Note: the PDK is modified. The flow below ran on IHP SG13G2 with a modified .lib file, in which the cells' delays, pin capacitances and power were randomly rescaled. The results are therefore not those of the original IHP SG13G2. The other PDK files (.lef, .gds, wire RC) are unchanged.

**src/rtl/nq_apb_pkg.sv**
```systemverilog
// Shared types and default widths for the NanoQuarter APB requester bridge.
package nq_apb_pkg;

    localparam int NQ_APB_ADDR_W = 6;
    localparam int NQ_APB_DATA_W = 16;

    typedef enum logic [1:0] {
        IDLE   = 2'd0,
        SETUP  = 2'd1,
        ACCESS = 2'd2
    } nq_apb_state_e;

endpackage

```
**src/rtl/nq_apb_timeout.sv**
```systemverilog
// ACCESS wait-cycle counter; flags expiry on the wait cycle that brings the count to TIMEOUT.
module nq_apb_timeout #(
    parameter int TIMEOUT = 15
) (
    input  logic clk,
    input  logic rst,
    input  logic clr,
    input  logic inc,
    output logic expired
);

    localparam int CNT_W = $clog2(TIMEOUT + 1);

    logic [CNT_W-1:0] r_cnt;

    always_ff @(posedge clk) begin
        if (!rst) begin
            r_cnt <= '0;
        end else if (clr) begin
            r_cnt <= '0;
        end else if (inc && (r_cnt != CNT_W'(TIMEOUT))) begin
            r_cnt <= r_cnt + 1'b1;
        end
    end

    // Expiry is reported on the increment that reaches TIMEOUT, so the bridge
    // leaves ACCESS after exactly TIMEOUT unanswered wait cycles.
    assign expired = inc && (r_cnt == CNT_W'(TIMEOUT - 1));

endmodule

```
**src/rtl/nq_apb_master.sv**
```systemverilog
// APB requester bridge for the stage-2 load/store path.
// Optional ACCESS timeout is built when NQ_APB_TIMEOUT_EN is defined.
//
//   state  | meaning
//   IDLE   | req_ready high, bus quiet, waiting for a request
//   SETUP  | psel high, penable low, address/data from captured request
//   ACCESS | psel and penable high, waiting on pready (or timeout)
module nq_apb_master
    import nq_apb_pkg::*;
#(
    parameter int ADDR_W  = NQ_APB_ADDR_W,
    parameter int DATA_W  = NQ_APB_DATA_W,
    parameter int TIMEOUT = 15
) (
    input  logic              clk,
    input  logic              rst,
    input  logic              req_valid,
    input  logic              req_write,
    input  logic [ADDR_W-1:0] req_addr,
    input  logic [DATA_W-1:0] req_wdata,
    output logic              req_ready,
    output logic              rsp_valid,
    output logic [DATA_W-1:0] rsp_rdata,
    output logic              rsp_err,
    output logic [ADDR_W-1:0] paddr,
    output logic              psel,
    output logic              penable,
    output logic              pwrite,
    output logic [DATA_W-1:0] pwdata,
    input  logic [DATA_W-1:0] prdata,
    input  logic              pready,
    input  logic              pslverr
);

    nq_apb_state_e     r_state;
    nq_apb_state_e     w_state_nxt;
    logic              w_done;
    logic              w_timed_out;
    logic              w_expired;
    logic              w_accept;

    logic [ADDR_W-1:0] r_paddr;
    logic              r_pwrite;
    logic [DATA_W-1:0] r_pwdata;
    logic              r_rsp_valid;
    logic              r_rsp_err;
    logic [DATA_W-1:0] r_rsp_rdata;

    if (TIMEOUT < 1) begin : g_bad_timeout
        $error("nq_apb_master: TIMEOUT must be at least 1");
    end

`ifdef NQ_APB_TIMEOUT_EN
    nq_apb_timeout #(
        .TIMEOUT (TIMEOUT)
    ) u_timeout (
        .clk     (clk),
        .rst     (rst),
        .clr     (r_state == SETUP),
        .inc     ((r_state == ACCESS) && !pready),
        .expired (w_expired)
    );
`else
    assign w_expired = 1'b0;
`endif

    assign w_accept = (r_state == IDLE) && req_valid;

    always_comb begin
        w_state_nxt = r_state;
        w_done      = 1'b0;
        w_timed_out = 1'b0;
        case (r_state)
            IDLE: begin
                if (req_valid) begin
                    w_state_nxt = SETUP;
                end
            end
            SETUP: begin
                w_state_nxt = ACCESS;
            end
            ACCESS: begin
                // A real responder answer wins over a coincident timeout.
                if (pready) begin
                    w_state_nxt = IDLE;
                    w_done      = 1'b1;
                end else if (w_expired) begin
                    w_state_nxt = IDLE;
                    w_done      = 1'b1;
                    w_timed_out = 1'b1;
                end
            end
            default: begin
                w_state_nxt = IDLE;
            end
        endcase
    end

    always_ff @(posedge clk) begin
        if (!rst) begin
            r_state     <= IDLE;
            r_paddr     <= '0;
            r_pwrite    <= 1'b0;
            r_pwdata    <= '0;
            r_rsp_valid <= 1'b0;
            r_rsp_err   <= 1'b0;
            r_rsp_rdata <= '0;
        end else begin
            r_state     <= w_state_nxt;
            r_rsp_valid <= w_done;
            if (w_accept) begin
                r_paddr  <= req_addr;
                r_pwrite <= req_write;
                r_pwdata <= req_wdata;
            end
            if (w_done) begin
                r_rsp_err <= w_timed_out | pslverr;
                if (!w_timed_out && !r_pwrite) begin
                    r_rsp_rdata <= prdata;
                end
            end
        end
    end

    assign req_ready = (r_state == IDLE);
    assign psel      = (r_state != IDLE);
    assign penable   = (r_state == ACCESS);
    assign paddr     = r_paddr;
    assign pwrite    = r_pwrite;
    assign pwdata    = r_pwdata;
    assign rsp_valid = r_rsp_valid;
    assign rsp_err   = r_rsp_err;
    assign rsp_rdata = r_rsp_rdata;

endmodule
```
**config.mk**
```make
export PLATFORM = ihp-sg13g2
export DESIGN_NAME = nq_apb_master
export DESIGN_NICKNAME = d
export VERILOG_FILES = /design/src/rtl/nq_apb_pkg.sv /design/src/rtl/nq_apb_timeout.sv /design/src/rtl/nq_apb_master.sv
export SDC_FILE = /design/constraint.sdc
export NUM_CORES = 1
export LEC_CHECK = 0
export BUFFER_PORTS_ARGS = -buffer_cell sg13g2_buf_2
export CAP_MARGIN = 20
export CORE_ASPECT_RATIO = 1.4
export CORE_MARGIN = 20
export CORE_UTILIZATION = 53
export CTS_CLUSTER_SIZE = 7
export DETAILED_ROUTE_END_ITERATION = 10
export LIB_FILES = /design/modified/sg13g2_stdcell_typ_1p20V_25C.lib
export PLACE_DENSITY = 0.89
export SYNTH_ARGS = -nofsm -noshare
export SYNTH_HDL_FRONTEND = slang
export SYNTH_SLANG_ARGS = --single-unit
```
**constraint.sdc**
```tcl
create_clock -name clk -period 1.96 [get_ports clk]
set_input_delay 0.392 -clock clk [delete_from_list [all_inputs] [get_ports clk]]
set_output_delay 0.392 -clock clk [all_outputs]
set_load 0.03 [all_outputs]
```
**ihp-sg13g2_excerpts/config.mk**
```make
# Excerpt of ihp-sg13g2/config.mk
# The design's config.mk overrides what is set with ?=.
export DONT_USE_CELLS += \
sg13g2_lgcp_1 \
sg13g2_sighold \
sg13g2_slgcp_1 \
sg13g2_dfrbp_2
export MIN_ROUTING_LAYER    ?= Metal2
export MAX_ROUTING_LAYER    ?= Metal5
```
**ihp-sg13g2_excerpts/tech.lef**
```lef
# Excerpt of ihp-sg13g2/lef/sg13g2_tech.lef
LAYER Metal1
  TYPE ROUTING ;
  DIRECTION HORIZONTAL ;
  PITCH 0.42 ;
  WIDTH 0.16 ;
END Metal1
LAYER Metal2
  TYPE ROUTING ;
  DIRECTION VERTICAL ;
  PITCH 0.48 ;
  WIDTH 0.20 ;
END Metal2
LAYER Metal3
  TYPE ROUTING ;
  DIRECTION HORIZONTAL ;
  PITCH 0.42 ;
  WIDTH 0.20 ;
END Metal3
LAYER Metal4
  TYPE ROUTING ;
  DIRECTION VERTICAL ;
  PITCH 0.48 ;
  WIDTH 0.20 ;
END Metal4
LAYER Metal5
  TYPE ROUTING ;
  DIRECTION HORIZONTAL ;
  PITCH 0.42 ;
  WIDTH 0.20 ;
END Metal5
# Excerpt of ihp-sg13g2/lef/sg13g2_stdcell.lef
SITE CoreSite
  CLASS CORE ;
  SIZE 0.48 BY 3.78 ;
END CoreSite
```
**ihp-sg13g2_excerpts/setRC.tcl**
```tcl
# Excerpt of ihp-sg13g2/setRC.tcl
# Resistance in kohm and capacitance in pF, per um of wire. Final timing uses extracted values instead.
set_layer_rc -layer Metal2 -resistance 2.53519E-03 -capacitance 1.69121E-04
set_layer_rc -layer Metal3 -resistance 1.54329E-03 -capacitance 1.82832E-04
set_layer_rc -layer Metal4 -resistance 6.31424E-04 -capacitance 1.66454E-04
set_layer_rc -layer Metal5 -resistance 6.84051E-04 -capacitance 8.57431E-05
set_wire_rc -signal -resistance 2.07259E-03 -capacitance 1.73072E-04
set_wire_rc -clock -resistance 2.48603E-03 -capacitance 1.44812E-04
```
**ihp-sg13g2_excerpts/modified/cells.lib**
```liberty
/* Modified .lib (not the original IHP SG13G2 values) */
/* An excerpt, not the whole library; the values are the modified ones that the flow read. Cells:
   for some kinds of gate, the type with the most total area after synthesis of run 1. It also
   covers part of the worst setup path after synthesis of run 1. Delay tables are given for some
   arcs of that path, cut to the rows and columns near its slews and loads. Where several tables fit
   an arc's edges, the slowest sets its delay; tables that set no delay on this path are left out.
   The other tables are samples, cut to their first index points. Everything else is left out. */
/* /design/modified/sg13g2_stdcell_typ_1p20V_25C.lib (modified) */
library (sg13g2_stdcell_typ_1p20V_25C) {
  delay_model : table_lookup;
  capacitive_load_unit (1,pf);
  leakage_power_unit : "1pW";
  time_unit : "1ns";
  voltage_unit : "1V";
  nom_voltage : 1.2;
  power_lut_template (POWER_7x7ds1) {
    variable_1 : input_transition_time;
    variable_2 : total_output_net_capacitance;
  }
  lu_table_template (TIMING_DELAY_7x7ds1) {
    variable_1 : input_net_transition;
    variable_2 : total_output_net_capacitance;
  }
  power_lut_template (passive_POWER_7x1ds1) {
    variable_1 : input_transition_time;
  }
  cell (sg13g2_a21oi_1) {
    area : 9.072;
    cell_leakage_power : 75.5548;
    pin (Y) {
      direction : "output";
      function : "!((A1*A2)+B1)";
      timing () {
        related_pin : "A1";
        timing_sense : negative_unate;
        timing_type : combinational;
        cell_rise (TIMING_DELAY_7x7ds1) {
          index_1 ("0.0186, 0.0966");
          index_2 ("0.001, 0.0234, 0.039");
          values ( \
            "0.0379973, 0.144749, 0.217676", \
            "0.0588447, 0.171041, 0.244311" \
          );
        }
      }
    }
    pin (A1) {
      direction : "input";
      capacitance : 0.00409893;
      rise_capacitance : 0.00406085;
      fall_capacitance : 0.00413701;
    }
    pin (A2) {
      direction : "input";
      capacitance : 0.00414731;
      rise_capacitance : 0.00421032;
      fall_capacitance : 0.0040843;
    }
    pin (B1) {
      direction : "input";
      capacitance : 0.00391447;
      rise_capacitance : 0.00401037;
      fall_capacitance : 0.00381859;
    }
  }
  cell (sg13g2_and2_1) {
    area : 9.072;
    cell_leakage_power : 111.464;
    pin (X) {
      direction : "output";
      function : "(A*B)";
      timing () {
        related_pin : "A";
        timing_sense : positive_unate;
        timing_type : combinational;
        cell_rise (TIMING_DELAY_7x7ds1) {
          index_1 ("0.0186, 0.0966, 0.174");
          index_2 ("0.001, 0.0234, 0.039");
          values ( \
            "0.053701, 0.109416, 0.144816", \
            "0.0797746, 0.136278, 0.171616", \
            "0.0968849, 0.154058, 0.189579" \
          );
        }
      }
      internal_power () {
        related_pin : "B";
        rise_power (POWER_7x7ds1) {
          index_1 ("0.0186, 0.0966, 0.174");
          index_2 ("0.001, 0.0234");
          values ( \
            "0.0123962, 0.0130347", \
            "0.0120051, 0.0125766", \
            "0.0119339, 0.0124103" \
          );
        }
      }
    }
    pin (A) {
      direction : "input";
      capacitance : 0.00259341;
      rise_capacitance : 0.00259526;
      fall_capacitance : 0.00259155;
    }
    pin (B) {
      direction : "input";
      capacitance : 0.00258684;
      rise_capacitance : 0.00264129;
      fall_capacitance : 0.00253239;
    }
  }
  cell (sg13g2_buf_16) {
    area : 45.36;
    pin (X) {
      direction : "output";
      function : "A";
      timing () {
        related_pin : "A";
        timing_sense : positive_unate;
        timing_type : combinational;
        cell_rise (TIMING_DELAY_7x7ds1) {
          index_1 ("0.0186, 0.0966");
          index_2 ("0.001, 0.3744");
          values ( \
            "0.057089, 0.132541", \
            "0.0954822, 0.172152" \
          );
        }
      }
    }
    pin (A) {
      direction : "input";
      capacitance : 0.0230174;
      rise_capacitance : 0.0234033;
      fall_capacitance : 0.0226314;
    }
  }
  cell (sg13g2_buf_8) {
    area : 23.5872;
    cell_leakage_power : 678.836;
    pin (X) {
      direction : "output";
      function : "A";
    }
    pin (A) {
      direction : "input";
      capacitance : 0.0115638;
      rise_capacitance : 0.0117569;
      fall_capacitance : 0.0113707;
    }
  }
  cell (sg13g2_dfrbpq_1) {
    area : 48.9888;
    cell_leakage_power : 398.202;
    pin (Q) {
      direction : "output";
      function : "IQ";
      timing () {
        related_pin : "CLK";
        timing_sense : non_unate;
        timing_type : rising_edge;
        cell_rise (TIMING_DELAY_7x7ds1) {
          index_1 ("0.0186, 0.0966, 0.174");
          index_2 ("0.001, 0.0234");
          values ( \
            "0.186011, 0.263652", \
            "0.230721, 0.309045", \
            "0.261267, 0.339448" \
          );
        }
      }
    }
    pin (CLK) {
      direction : "input";
      capacitance : 0.00340671;
      rise_capacitance : 0.0036523;
      fall_capacitance : 0.00312018;
      internal_power () {
        rise_power (passive_POWER_7x1ds1) {
          index_1 ("0.0186, 0.0966, 0.174");
          values ( \
            "0.0130352, 0.0125794, 0.0126105" \
          );
        }
      }
    }
    pin (D) {
      direction : "input";
      capacitance : 0.00174613;
      rise_capacitance : 0.00173372;
      fall_capacitance : 0.00175856;
    }
    pin (RESET_B) {
      direction : "input";
      capacitance : 0.00625659;
      rise_capacitance : 0.00626881;
      fall_capacitance : 0.00624641;
    }
    ff (IQ,IQN) {
      clear : "RESET_B'";
      clocked_on : "CLK";
      next_state : "D";
    }
  }
  cell (sg13g2_inv_1) {
    area : 5.4432;
    cell_leakage_power : 60.4831;
    pin (Y) {
      direction : "output";
      function : "!(A)";
      timing () {
        related_pin : "A";
        timing_sense : negative_unate;
        timing_type : combinational;
        cell_rise (TIMING_DELAY_7x7ds1) {
          index_1 ("0.0186, 0.0966, 0.174");
          index_2 ("0.001, 0.0234");
          values ( \
            "0.0170687, 0.0704644", \
            "0.0330617, 0.105725", \
            "0.0410512, 0.133655" \
          );
        }
      }
    }
    pin (A) {
      direction : "input";
      capacitance : 0.00289612;
      rise_capacitance : 0.00294839;
      fall_capacitance : 0.00284387;
    }
  }
  cell (sg13g2_mux2_1) {
    area : 18.144;
    cell_leakage_power : 157.657;
    pin (X) {
      direction : "output";
      function : "(!S*A0)+(S*A1)";
      timing () {
        related_pin : "S";
        timing_sense : negative_unate;
        timing_type : combinational;
        when : "(A0 * !A1)";
        cell_fall (TIMING_DELAY_7x7ds1) {
          index_1 ("0.0186, 0.0966");
          index_2 ("0.001, 0.0234");
          values ( \
            "0.121974, 0.180122", \
            "0.151353, 0.209437" \
          );
        }
      }
    }
    pin (A0) {
      direction : "input";
      capacitance : 0.00364252;
      rise_capacitance : 0.00369814;
      fall_capacitance : 0.00358688;
    }
    pin (A1) {
      direction : "input";
      capacitance : 0.00377884;
      rise_capacitance : 0.00383424;
      fall_capacitance : 0.00372344;
    }
    pin (S) {
      direction : "input";
      capacitance : 0.00661591;
      rise_capacitance : 0.00667653;
      fall_capacitance : 0.00655528;
    }
  }
  cell (sg13g2_nand3b_1) {
    area : 12.7008;
    pin (Y) {
      direction : "output";
      function : "!(!A_N*B*C)";
      timing () {
        related_pin : "B";
        timing_sense : negative_unate;
        timing_type : combinational;
        cell_fall (TIMING_DELAY_7x7ds1) {
          index_1 ("0.0186, 0.0966");
          index_2 ("0.001, 0.0234");
          values ( \
            "0.0522953, 0.178951", \
            "0.0753559, 0.210123" \
          );
        }
      }
    }
    pin (A_N) {
      direction : "input";
      capacitance : 0.00308936;
      rise_capacitance : 0.003131;
      fall_capacitance : 0.0030477;
    }
    pin (B) {
      direction : "input";
      capacitance : 0.0041326;
      rise_capacitance : 0.00427952;
      fall_capacitance : 0.00398566;
    }
    pin (C) {
      direction : "input";
      capacitance : 0.00415588;
      rise_capacitance : 0.0043245;
      fall_capacitance : 0.00398726;
    }
  }
  cell (sg13g2_nand4_1) {
    area : 10.8864;
    cell_leakage_power : 88.8246;
    pin (Y) {
      direction : "output";
      function : "!(A*B*C*D)";
    }
    pin (A) {
      direction : "input";
      capacitance : 0.00399073;
      rise_capacitance : 0.00403443;
      fall_capacitance : 0.00394702;
    }
    pin (B) {
      direction : "input";
      capacitance : 0.00418437;
      rise_capacitance : 0.0043187;
      fall_capacitance : 0.00405003;
    }
    pin (C) {
      direction : "input";
      capacitance : 0.00421041;
      rise_capacitance : 0.0043624;
      fall_capacitance : 0.00405841;
    }
    pin (D) {
      direction : "input";
      capacitance : 0.00416908;
      rise_capacitance : 0.00433857;
      fall_capacitance : 0.00399961;
    }
  }
  cell (sg13g2_nor2_1) {
    area : 7.2576;
    cell_leakage_power : 72.1434;
    pin (Y) {
      direction : "output";
      function : "!(A+B)";
    }
    pin (A) {
      direction : "input";
      capacitance : 0.0031319;
      rise_capacitance : 0.00310255;
      fall_capacitance : 0.00316126;
    }
    pin (B) {
      direction : "input";
      capacitance : 0.00300663;
      rise_capacitance : 0.00308255;
      fall_capacitance : 0.0029307;
    }
  }
  cell (sg13g2_nor2_2) {
    area : 10.8864;
    pin (Y) {
      direction : "output";
      function : "!(A+B)";
      timing () {
        related_pin : "B";
        timing_sense : negative_unate;
        timing_type : combinational;
        cell_rise (TIMING_DELAY_7x7ds1) {
          index_1 ("0.0186, 0.0966, 0.174");
          index_2 ("0.001, 0.0234");
          values ( \
            "0.0350988, 0.112228", \
            "0.0582909, 0.150563", \
            "0.070225, 0.182623" \
          );
        }
      }
    }
    pin (A) {
      direction : "input";
      capacitance : 0.00597742;
      rise_capacitance : 0.00593033;
      fall_capacitance : 0.00602451;
    }
    pin (B) {
      direction : "input";
      capacitance : 0.00577245;
      rise_capacitance : 0.00592365;
      fall_capacitance : 0.00562124;
    }
  }
  cell (sg13g2_o21ai_1) {
    area : 9.072;
    cell_leakage_power : 75.984;
    pin (Y) {
      direction : "output";
      function : "!((A1+A2)*B1)";
      timing () {
        related_pin : "A1";
        timing_sense : negative_unate;
        timing_type : combinational;
        cell_rise (TIMING_DELAY_7x7ds1) {
          index_1 ("0.0186, 0.0966, 0.174");
          index_2 ("0.001, 0.0234, 0.039");
          values ( \
            "0.0588205, 0.196792, 0.291266", \
            "0.0839065, 0.225308, 0.320031", \
            "0.100218, 0.249713, 0.344783" \
          );
        }
      }
      internal_power () {
        related_pin : "B1";
        rise_power (POWER_7x7ds1) {
          index_1 ("0.0186, 0.0966");
          index_2 ("0.001, 0.0234, 0.039");
          values ( \
            "0.00212315, 0.002767, 0.00275744", \
            "0.00193088, 0.00247109, 0.00251995" \
          );
        }
      }
    }
    pin (A1) {
      direction : "input";
      capacitance : 0.0034727;
      rise_capacitance : 0.00356811;
      fall_capacitance : 0.00337729;
    }
    pin (A2) {
      direction : "input";
      capacitance : 0.00344082;
      rise_capacitance : 0.00363337;
      fall_capacitance : 0.00324827;
    }
    pin (B1) {
      direction : "input";
      capacitance : 0.00330592;
      rise_capacitance : 0.00339861;
      fall_capacitance : 0.00321323;
    }
  }
  cell (sg13g2_or2_2) {
    area : 10.8864;
    cell_leakage_power : 158.032;
    pin (X) {
      direction : "output";
      function : "(A+B)";
      timing () {
        related_pin : "A";
        timing_sense : positive_unate;
        timing_type : combinational;
        cell_rise (TIMING_DELAY_7x7ds1) {
          index_1 ("0.0186, 0.0966, 0.174");
          index_2 ("0.001, 0.0468");
          values ( \
            "0.0692405, 0.143714", \
            "0.112447, 0.18772", \
            "0.141962, 0.219464" \
          );
        }
      }
    }
    pin (A) {
      direction : "input";
      capacitance : 0.00230872;
      rise_capacitance : 0.00229771;
      fall_capacitance : 0.00231975;
    }
    pin (B) {
      direction : "input";
      capacitance : 0.00214661;
      rise_capacitance : 0.00219587;
      fall_capacitance : 0.00209735;
    }
  }
  cell (sg13g2_tiehi) {
    area : 7.2576;
    cell_leakage_power : 42.3883;
    pin (L_HI) {
      direction : "output";
      function : "1";
    }
  }
}
```
The following results are with the modified .lib, not the original.
== After elaboration in Yosys (flattened, before gate mapping) ==
Cells that the tools add are included.

* Add/sub/neg operators: 0
* Multipliers: 0
* Divide/modulo/power cells: 0
* Magnitude comparators: 0
* Equal/unequal tests: 4
* Shift operators: 0
* Muxes and demuxes: 5
* Bitwise logic cells: 1
* Reduce and logical (&&, ||, !) cells: 5

{| class="wikitable"
|+ Operators by type and width
! kind !! number
|-
| 2-bit one-hot mux with 3 select lines || 1
|-
| 2-bit two-way mux || 2
|-
| 2-bit AND reduction || 2
|-
| 2-bit by 1-bit equality test with 1-bit output, second input constant || 1
|-
| 2-bit equality test, second input constant || 1
|-
| 2-bit logical NOT || 1
|-
| 1-bit two-way mux || 2
|-
| 2-bit by 1-bit inequality test with 1-bit output, second input constant || 1
|-
| 2-bit inequality test, second input constant || 1
|-
| 2-bit nonzero test || 1
|-
| 1-bit logical AND || 1
|-
| 1-bit inverter || 1
|}

* Bits in registers: 43
* Latch bits: 0
* Memory bits (writable): 0
* Bits in read-only memories: 0
* Bits of input ports: 44
* Output and inout bits: 44
* Word-level logic and storage cells: 22
* Memories: 0

== Logic depth before layout (Yosys ltp) ==
Gate-level depths: netlist of run 1.

* Depth in word-level cells: 3
* Depth in mapped cells: 6
* Depth with buffers taken out: 4

== Worst setup path before layout of run 1 ==
OpenSTA, ideal clock, no wires.

* Path kind: input-to-reg
* From: in pready
* To: reg r_rsp_rdata[10], in the netlist rsp_rdata[10]
* Setup time: 0.144 ns
* Data arrival time: 0.945 ns
* Required time: 1.816 ns
* Slack: 0.871 ns
* Stages on the path: 5
* Buffers on the path: 2
* Cells stage by stage: nand3b_1 -> nor2_2 -> buf_8 -> buf_16 -> mux2_1

* Longest elaborated chain between the ends: 3

{| class="wikitable"
|+ Ends and longest elaborated chain
! element !! line !! RTL
|-
| from (decl) || nq_apb_master.sv:31 || <nowiki>input logic pready,</nowiki>
|-
| 1-bit two-way mux || nq_apb_master.sv:84 || <nowiki>if (pready) begin</nowiki>
|-
| 1-bit two-way mux || nq_apb_master.sv:73 || <nowiki>case (r_state)</nowiki>
|-
| 2-bit AND reduction (no source line) || -- ||
|-
| to (signal assigned) || nq_apb_master.sv:119 || <nowiki>r_rsp_rdata <= prdata;</nowiki>
|-
| to (decl) || nq_apb_master.sv:47 || <nowiki>logic [DATA_W-1:0] r_rsp_rdata;</nowiki>
|}

Every way passes these cells.
A chain may end at the register's enable or synchronous reset.

== Final worst setup path of run 1 ==
* From: reg r_state[1]
* To: out psel

* Longest elaborated chain between the ends: 1

{| class="wikitable"
|+ Ends and longest elaborated chain
! element !! line !! RTL
|-
| from (decl) || nq_apb_master.sv:35 || <nowiki>nq_apb_state_e r_state;</nowiki>
|-
| from (signal assigned) || nq_apb_master.sv:109 || <nowiki>r_state <= w_state_nxt;</nowiki>
|-
| 2-bit nonzero test || nq_apb_master.sv:126 || <nowiki>assign psel = (r_state != IDLE);</nowiki>
|-
| to (decl) || nq_apb_master.sv:26 || <nowiki>output logic psel,</nowiki>
|}

Every way passes these cells.

== Cells and area after synthesis of run 1, for the excerpt's cell types ==
{| class="wikitable"
|+ Instances and area
! cell !! number !! area (µm²)
|-
| dfrbpq_1 || 43 || 2106.5
|-
| and2_1 || 32 || 290.3
|-
| o21ai_1 || 23 || 208.7
|-
| mux2_1 || 10 || 181.4
|-
| a21oi_1 || 14 || 127.0
|-
| nand4_1 || 11 || 119.8
|-
| buf_8 || 3 || 70.8
|-
| buf_16 || 1 || 45.4
|-
| nor2_1 || 2 || 14.5
|-
| nand3b_1 || 1 || 12.7
|-
| inv_1 || 2 || 10.9
|-
| nor2_2 || 1 || 10.9
|-
| or2_2 || 1 || 10.9
|-
| tiehi || 1 || 7.3
|-
| types not in the excerpt (10) || 49 || 475.4
|-
| total || 194 || 3692.3
|}

== Worst setup path after synthesis of run 1, arc by arc ==
OpenSTA, ideal clock, no wires.

* Path kind: input-to-reg
* Input arrival: 0.3920 ns

{| class="wikitable"
|+ Arc by arc
! cell !! timing arc !! transitions !! slew at the input (ns) !! load capacitance (pF) !! arc delay (ns)
|-
| nand3b_1 || B -> Y || rise -> fall || 0.0000 || 0.0125 || 0.1110
|-
| nor2_2 || B -> Y || fall -> rise || 0.1211 || 0.0118 || 0.1094
|-
| buf_8 || A -> X || rise -> rise || 0.0927 || 0.0634 || 0.1189
|-
| buf_16 || A -> X || rise -> rise || 0.0481 || 0.0668 || 0.0850
|-
| mux2_1 || S -> X || rise -> fall || 0.0323 || 0.0018 || 0.1291
|}

* Data arrival time: 0.9454 ns
* Required time: 1.8165 ns
* Slack: 0.8710 ns

The following results are with the modified .lib, not the original.
==> results_dict.tcl, run 1 <==
set metrics [dict create \
    hp-class "input pin to flip-flop" \
    ys_seq_elements 43 \
    relSlewSlack 0.8926 \
    nets 383 \
    maxCapViolCount 0 \
    mostFrequentLayoutCells "buf_2, dfrbpq_1, tiehi, and2_1, o21ai_1" \
    design_area_mm2 0.004903 \
    cts_tree "built" \
    cts_sinks 43 \
    die_y_um 138.8 \
    p_total_mw 2.244 \
    final_common_cell "buf_2" \
    worstSetupEndpointType "output port" \
    arrival_ps 1000 \
    rsz0062_at_grt "no" \
    place.gp.congestion 0.5493 \
    start_util 0.5575 \
    final_hold_viol_count 0 \
    cpLargestDelayFamily "buffers and inverters" \
    fin_crit_sh 0.7086 \
    wl_metal3_mm 3.335 \
    final-max-slew-violation-count 0 \
    tns_ps 0 \
    clkLatencyLatePin_ps 250 \
    core_area_mm2 0.006623 \
    io_pins 88 \
    drive_gt1_frac 0.3275 \
    cts_setup_buffers 0 \
    wl_metal2_mm 4.347 \
    fill_cells 320 \
    antenna_found_initial 0 \
    gr-total-overflow 0 \
    dr.pass1.iters 4 \
    rows 25 \
    synthCells 194 \
    clk_pin_slew_ps 50 \
    cellPowerDensity_mw_per_mm2 457.8 \
    routedWlPerCell_um 22.87 \
    fmax_ghz 0.7201 \
    hpwl_mm 6.528 \
    status "completed" \
    tap_cells 0 \
    grt_pass1_wl_mm 11.88 \
    synthToLayoutAreaGrowth_pct 32.78 \
    n_antenna_cell 0 \
    ctsHtreeMaxLevel 3 \
    synth_area_leaders "dfrbpq_1, and2_1, o21ai_1" \
    cp_slowest_stage_delay_ps 260 \
    clock_tree.buffer_depth 2 \
    crit_slowest_cell "dfrbpq_1" \
    grtUsageTotal 0.07229 \
    crit_required_ps 1570 \
    grt_pass1_vias 1791 \
    drv_fanout 0 \
    tightest_slew_ps 269.3 \
    die_area_mm2 0.01534 \
    drt_first_iter_violations 83 \
    numCtsBuffers 9 \
    skew_ps 5.437 \
    hold_buffers 0 \
    ant_nets 0 \
    post-route-util 0.7403 \
    cp_num_buf_inv 2 \
    yosysWarnings 1 \
    seq_area_frac_synth 0.5705 \
    cts_resized 0 \
    cp_max_fo 8 \
    routed_wl_mm 7.820 \
    cts-root-buf "buf_4" \
    irDropWorstVdd_v 0.003409 \
    start_kind "flip-flop" \
    hold_slack_ps 304.0 \
    leakage_nw 105.0 \
    synthesis.area_mm2 0.003692 \
    worstPathCellList "or2_2, buf_1, buf_2" \
    vias_per_cell 5.058 \
    ys_types 24 \
    critical_path_class "flip-flop to output port" \
    wl_metal4_um 137 \
    synth_top_area_share 0.5705 \
    setup_viol 0 \
    yosysTopAreaCell "dfrbpq_1" \
    vias 1730 \
    post-route-min-period_ps 1389 \
    grt_max_degree 9 \
    synth.avg_cell_area_um2 19.03 \
    post-route-drc-count 0 \
    die_w_um 110.5 \
    portBuffers 87 \
    place_area_mm2 0.004727 \
]
[worst min-delay path, delay by kind of cell]
| family | cells | cell delay [ps] |
|---|---|---|
| and+or+nand+nor | 1 | 30 |
| buffers and inverters | 1 | 60 |
| AOI/OAI and AO/OA | 1 | 30 |
[flip-flops by register name (all words and copies together) (netlist names)]
register and cells:
pwdata 16, rsp_rdata 16, paddr 6, r_state 2, pwrite 1, rsp_err 1
rsp_valid 1
[metal layers]
layer	track usage	part of all wire
Metal5	0	0
Metal2	0.1925	0.56
Metal3	0.1074	0.43
Metal4	0	0.018
[logic make-up (layout without fill, tap and decap cells)]
group	count (synthesis)	count (layout)	synth area share
muxes	16	16	0.08157
DFF	43	43	0.5705
buffers and inverters	20	126	0.06536
other	1	43	0.001966
AOI/OAI and AO/OA	37	37	0.09091
and+or+nand+nor	77	77	0.1897
[report_power, final]
group / internal [mW] / switching (mW)
clock: 0.311 / 0.222
sequential: 1.45 / 0.0151
combinational: 0.109 / 0.135
[Yosys cell counts]
master	count
inv_1	2
tiehi	1
nor2_2	1
dfrbpq_1	43
nand3b_1	1
mux2_2	6
nand3_1	13
buf_2	3
nor2_1	2
buf_8	3
nor2b_1	1
buf_1	9
buf_16	1
nand4_1	11
o21ai_1	23
buf_4	1
nor3_1	1
and2_1	32
nand2_1	12
inv_2	1
a21oi_1	14
or2_2	1
nand2b_1	2
mux2_1	10
[stage by stage]
stage	instances	setup slack [ps]
floorplan	236	871.0
global placement	328	582.4
detailed placement	328	556.3
CTS	342	561.3
global route	342	511.3
finish	342	571.2
[area by class of cell]
cell class / count / area [um^2] / share of cell area
Clock buffer: 14 / 176.0 / 0.03590
Inverter: 3 / 18.14 / 0.003701
Multi-Input combinational cell: 130 / 1337 / 0.2728
Sequential cell: 43 / 2107 / 0.4297
Tie cell: 43 / 312.1 / 0.06366
Timing Repair Buffer: 109 / 952.6 / 0.1943
[worst paths after layout]
check | cells after the start | slack (ps) | endpoint | from
worst max-delay path | 3 | 570 | psel | r_state[1]$_SDFFE_PN0P_
worst min-delay path | 3 | 300 | pwdata[13]$_SDFFE_PN0P_ | req_wdata[13]
worst max register to register | 5 | 700 | pwdata[11]$_SDFFE_PN0P_ | r_state[1]$_SDFFE_PN0P_
worst min register to register | 2 | 340 | pwdata[13]$_SDFFE_PN0P_ | pwdata[13]$_SDFFE_PN0P_
No activity file was read; power rests on OpenSTA's default activity.
==> run 2, diff against run 1 <==
Settings changed: CORE_UTILIZATION 53 to 49, PLACE_DENSITY 0.89 to 0.84.
Clock period 1.96 ns to 1.3 ns, I/O delays scaled along.
The following results are with the modified .lib, not the original.
==> results_dict.tcl, run 2 (same netlist as run 1, synthesis figures left out) <==
set metrics [dict create \
    clk_pin_slew_ps 50 \
    grtUsageTotal 0.07284 \
    drt_first_iter_violations 110 \
    start_kind "flip-flop" \
    io_pins 88 \
    grt_pass1_vias 1827 \
    holdPathStages 3 \
    portBuffers 87 \
    n_antenna_cell 0 \
    post-route-min-period_ps 1218 \
    tns_ps 0 \
    final_common_cell "buf_2" \
    critical_path_class "flip-flop to output port" \
    tightest_slew_ps 207.3 \
    worstSetupEndpointType "output port" \
    die_w_um 113.4 \
    antenna_found_initial 0 \
    vias 1714 \
    place.gp.congestion 0.5526 \
    cp_max_fo 8 \
    routed_wl_mm 8.135 \
    routedWlPerCell_um 23.38 \
    grt_pass1_wl_mm 12.12 \
    r2r_slack_ps 100 \
    clkLatencyLatePin_ps 250 \
    leakage_nw 130.1 \
    multi_input_area_mm2 0.001337 \
    die_area_mm2 0.01618 \
    cellPowerDensity_mw_per_mm2 684.5 \
    r2r-end "paddr[4]$_SDFFE_PN0P_" \
    vias_per_cell 4.925 \
    grt_max_degree 9 \
    fill_cells 350 \
    fmax_ghz 0.8211 \
    numCtsBuffers 9 \
    core_area_mm2 0.007171 \
    arrival_ps 960 \
    dr.pass1.iters 4 \
    synthToLayoutAreaGrowth_pct 35.04 \
    crit_start "r_state[1]$_SDFFE_PN0P_" \
    cp_num_buf_inv 3 \
    skew_ps 3.139 \
    fin_crit_sh 0.9368 \
    ctsHtreeMaxLevel 3 \
    clock_tree.buffer_depth 2 \
    mostFrequentLayoutCells "buf_2, tiehi, dfrbpq_1, and2_1, o21ai_1" \
    start_util 0.5149 \
    maxCapViolCount 0 \
    p_total_mw 3.413 \
    hold_buffers 0 \
    final_hold_viol_count 0 \
    relSlewSlack 0.9173 \
    cts_sinks 43 \
    cpLargestDelayFamily "buffers and inverters" \
    status "completed" \
    reg2reg_depth 6 \
    setup_viol 0 \
    nets 389 \
    die_y_um 142.7 \
    post-route-drc-count 0 \
    drv_fanout 0 \
    regToRegStartpoint "r_state[1]$_SDFFE_PN0P_" \
    whs_endpoint "rsp_err$_SDFFE_PN0P_" \
    hpwl_mm 6.648 \
    cts-root-buf "buf_4" \
    hp-class "input pin to flip-flop" \
    hp-start "pslverr" \
    worstPathCellList "or2_2, inv_2, buf_8, buf_4" \
    irDropWorstVdd_v 0.006765 \
    tap_cells 0 \
    crit_required_ps 1040 \
    drive_gt1_frac 0.3448 \
    cp_slowest_stage_delay_ps 240 \
    rows 26 \
    crit_slowest_cell "dfrbpq_2" \
    gr-total-overflow 0 \
    ant_nets 0 \
    hold_slack_ps 178.3 \
    regArea_mm2 0.002110 \
    final-max-slew-violation-count 0 \
    cts_tree "built" \
]
run 2: how the worst max path moves through the flow:
stage               depth (start not counted)  slack, ps                    endpoint
floorplan                                   5        340  rsp_rdata[10]$_SDFFE_PN0P_
global placement                            5        110   rsp_rdata[7]$_SDFFE_PN0P_
detailed placement                          5         80   rsp_rdata[9]$_SDFFE_PN0P_
CTS                                         4          8                   req_ready
global route                                6       -0.8       paddr[4]$_SDFFE_PN0P_
finish                                      4         80                   req_ready
run 2: area by class of cell:
cell class                      instances  share of cell area
Clock buffer                           14             0.03530
Inverter                                3            0.003639
Multi-Input combinational cell        130              0.2682
Sequential cell                        43              0.4232
Tie cell                               43             0.06259
Timing Repair Buffer                  115              0.2071
run 2: metal layers:
layer | vias to the layer above | routed length (um) | GRT usage
Metal5 | - | 0 | 0
Metal2 | 727 | 4389 | 0.1952
Metal1 | 959 | - | -
Metal3 | 28 | 3417 | 0.1050
Metal4 | 0 | 328 | 0.003026
run 2: what timing repair did:
action | CTS | global route
endpoints found under the setup margin | 1 | 1
hold endpoints to repair | 0 | 0
resized for setup | 2 | 3
setup buffers | 1 | 1
pin swaps | 1 | 1
run 2: worst min-delay path: cells and delay by family:
kind | cells | cell delay (ps)
AO/OA/AOI/OAI | 1 | 40
buffers and inverters | 1 | 60
AND/OR/NAND/NOR | 1 | 30
run 2: metrics by stage:
| stage | setup WS, ps | instances | cell area (um^2) | utilization |
|---|---|---|---|---|
| after global placement | 111.3 | 332 | 4772 | 0.6655 |
| after CTS | 7.663 | 347 | 4966 | 0.6926 |
| after floorplan | 343.0 | 236 | 3997 | - |
| final | 82.13 | 348 | 4986 | 0.6953 |
| after detailed placement | 78.79 | 332 | 4772 | 0.6655 |
| after global routing | -0.7533 | 348 | 4986 | 0.6953 |
run 2: where the power goes:
part | internal [mW] | switching, mW
Sequential | 2.19 | 0.0222
Clock | 0.468 | 0.343
Combinational | 0.181 | 0.207
==> run 3, diff against run 2 <==
--- a/config.mk
+++ b/config.mk
@@ -7,3 +7,2 @@
 export LEC_CHECK = 0
-export BUFFER_PORTS_ARGS = -buffer_cell sg13g2_buf_2
 export CAP_MARGIN = 20
@@ -11,7 +10,9 @@
 export CORE_MARGIN = 20
-export CORE_UTILIZATION = 49
+export CORE_UTILIZATION = 55
 export CTS_CLUSTER_SIZE = 7
 export DETAILED_ROUTE_END_ITERATION = 10
+export DONT_BUFFER_PORTS = 1
 export LIB_FILES = /design/modified/sg13g2_stdcell_typ_1p20V_25C.lib
-export PLACE_DENSITY = 0.84
+export PLACE_DENSITY = 0.77
+export REMOVE_ABC_BUFFERS = 1
 export SYNTH_ARGS = -nofsm -noshare
==> constraint.sdc (replaced) <==
create_clock -name clk -period 1.3 [get_ports clk]
set_input_delay 0.39 -clock clk [delete_from_list [all_inputs] [get_ports clk]]
set_output_delay 0.39 -clock clk [all_outputs]
set_load 0.03 [all_outputs]
The following results are with the modified .lib, not the original.
==> results_dict.tcl, run 3 (same netlist as run 1, synthesis figures left out) <==
set metrics [dict create \
    post-route-util 0.6603 \
    hp-start "req_wdata[9]" \
    regToRegStartpoint "r_state[0]$_SDFFE_PN0P_" \
    worstSetupEndpointType "output port" \
    grt_max_degree 56 \
    dr.pass1.iters 4 \
    clkLatencyLatePin_ps 250 \
    post-route-min-period_ps 1237 \
    routed_wl_mm 7.173 \
    crit_required_ps 910 \
    cp_slowest_stage_delay_ps 250 \
    use_metal3 0.09741 \
    drt_first_iter_violations 153 \
    drive_gt1_frac 0.1190 \
    cts-root-buf "buf_4" \
    setup_viol 0 \
    cts_sinks 43 \
    start_util 0.5929 \
    vias 1498 \
    hold_buffers 0 \
    status "completed" \
    io_pins 88 \
    nets 293 \
    cellPowerDensity_mw_per_mm2 793.5 \
    fmax_ghz 0.8082 \
    place.gp.congestion 0.5444 \
    tns_ps 0 \
    start_kind "flip-flop" \
    crit_slowest_cell "dfrbpq_1" \
    hpwl_mm 5.442 \
    final-max-slew-violation-count 0 \
    ant_nets 0 \
    mostFrequentLayoutCells "dfrbpq_1, tiehi, and2_1, o21ai_1, a21oi_1" \
    cts_tree "built" \
    clock_tree.buffer_depth 2 \
    grt_pass1_wl_mm 10.83 \
    fill_cells 299 \
    grt.metal4_usage 0 \
    leakage_nw 113.4 \
    grtUsageTotal 0.06856 \
    hp-class "input pin to flip-flop" \
    grt_pass1_vias 1493 \
    die_y_um 136.9 \
    rows 24 \
    cp_max_fo 8 \
    routedWlPerCell_um 28.46 \
    portBuffers 0 \
    antenna_found_initial 0 \
    maxCapViolCount 0 \
    die_w_um 109.2 \
    synthToLayoutAreaGrowth_pct 11.35 \
    vias_per_cell 5.944 \
    numCtsBuffers 9 \
    worstPathCellList "or2_2, buf_4" \
    grt_use_metal2 0.1879 \
    final_hold_viol_count 0 \
    drv_fanout 0 \
    arrival_ps 850 \
    clk_pin_slew_ps 50 \
    skew_ps 5.307 \
    fin_crit_sh 0.9517 \
    gr-total-overflow 0 \
    irDropWorstVdd_v 0.004484 \
    core_area_mm2 0.006227 \
    n_antenna_cell 0 \
    die_area_mm2 0.01496 \
    tightest_slew_ps 256.7 \
    post-route-drc-count 0 \
    critical_path_class "flip-flop to output port" \
    ctsHtreeMaxLevel 3 \
    grt-busiest-layer "Metal2" \
    tap_cells 0 \
    relSlewSlack 0.8976 \
    crit_start "r_state[0]$_SDFFE_PN0P_" \
]
## run 3: cell type report
class / instances / area [um^2] / share of cell area
Sequential cell: 43 / 2107 / 0.5124
Clock buffer: 14 / 176.0 / 0.04281
Multi-Input combinational cell: 130 / 1337 / 0.3252
Tie cell: 43 / 312.1 / 0.07590
Inverter: 3 / 18.14 / 0.004413
Timing Repair Buffer: 19 / 161.5 / 0.03928
## run 3: timing repair
item,4_1_cts,5_1_grt
cloned,0,0
resized for setup,1,3
setup buffers,0,2
pin swaps,0,1
setup endpoints to repair,1,10
## run 3: path summary, 6_finish.rpt
check	to	slack, ps	cells past startpoint
max	psel	60	2
min reg2reg	r_state[1]$_SDFFE_PN0P_	390	2
min	pwdata[9]$_SDFFE_PN0P_	240	2
max reg2reg	pwdata[8]$_SDFFE_PN0P_	120	6
## run 3: metrics by stage
| step | instances | hold slack [ps] | power, mW | worst slack [ps] | instance area (um^2) |
|---|---|---|---|---|---|
| 2_1_floorplan | 219 | 340.2 | 2.416 | -25.90 | 3774 |
| 3_3_place_gp | 234 | 362.9 | 2.467 | 82.95 | 3896 |
| 3_5_place_dp | 236 | 366.0 | 2.474 | 47.95 | 3910 |
| 4_1_cts | 250 | 228.6 | 3.273 | 19.77 | 4088 |
| 5_1_grt | 252 | 212.3 | 3.356 | -1.091 | 4111 |
| 6_report | 252 | 238.3 | 3.263 | 62.73 | 4111 |
## run 3: per-layer routing
layer / routed length (um) / vias to the layer above
Metal1: - / 772
Metal2: 4023 / 691
Metal3: 3045 / 33
Metal4: 97 / 2
Metal5: 7 / -
## run 3: where the power goes
group | switching, mW | internal, mW
Clock | 0.340 | 0.468
Sequential | 0.0778 | 2.19
Combinational | 0.103 | 0.0825
## run 3: worst max-delay path: cells and delay by family (launching register included)
family        cells  cell delay (ps)
flops             1              250
simple gates      1              210
buf+inv           1              140
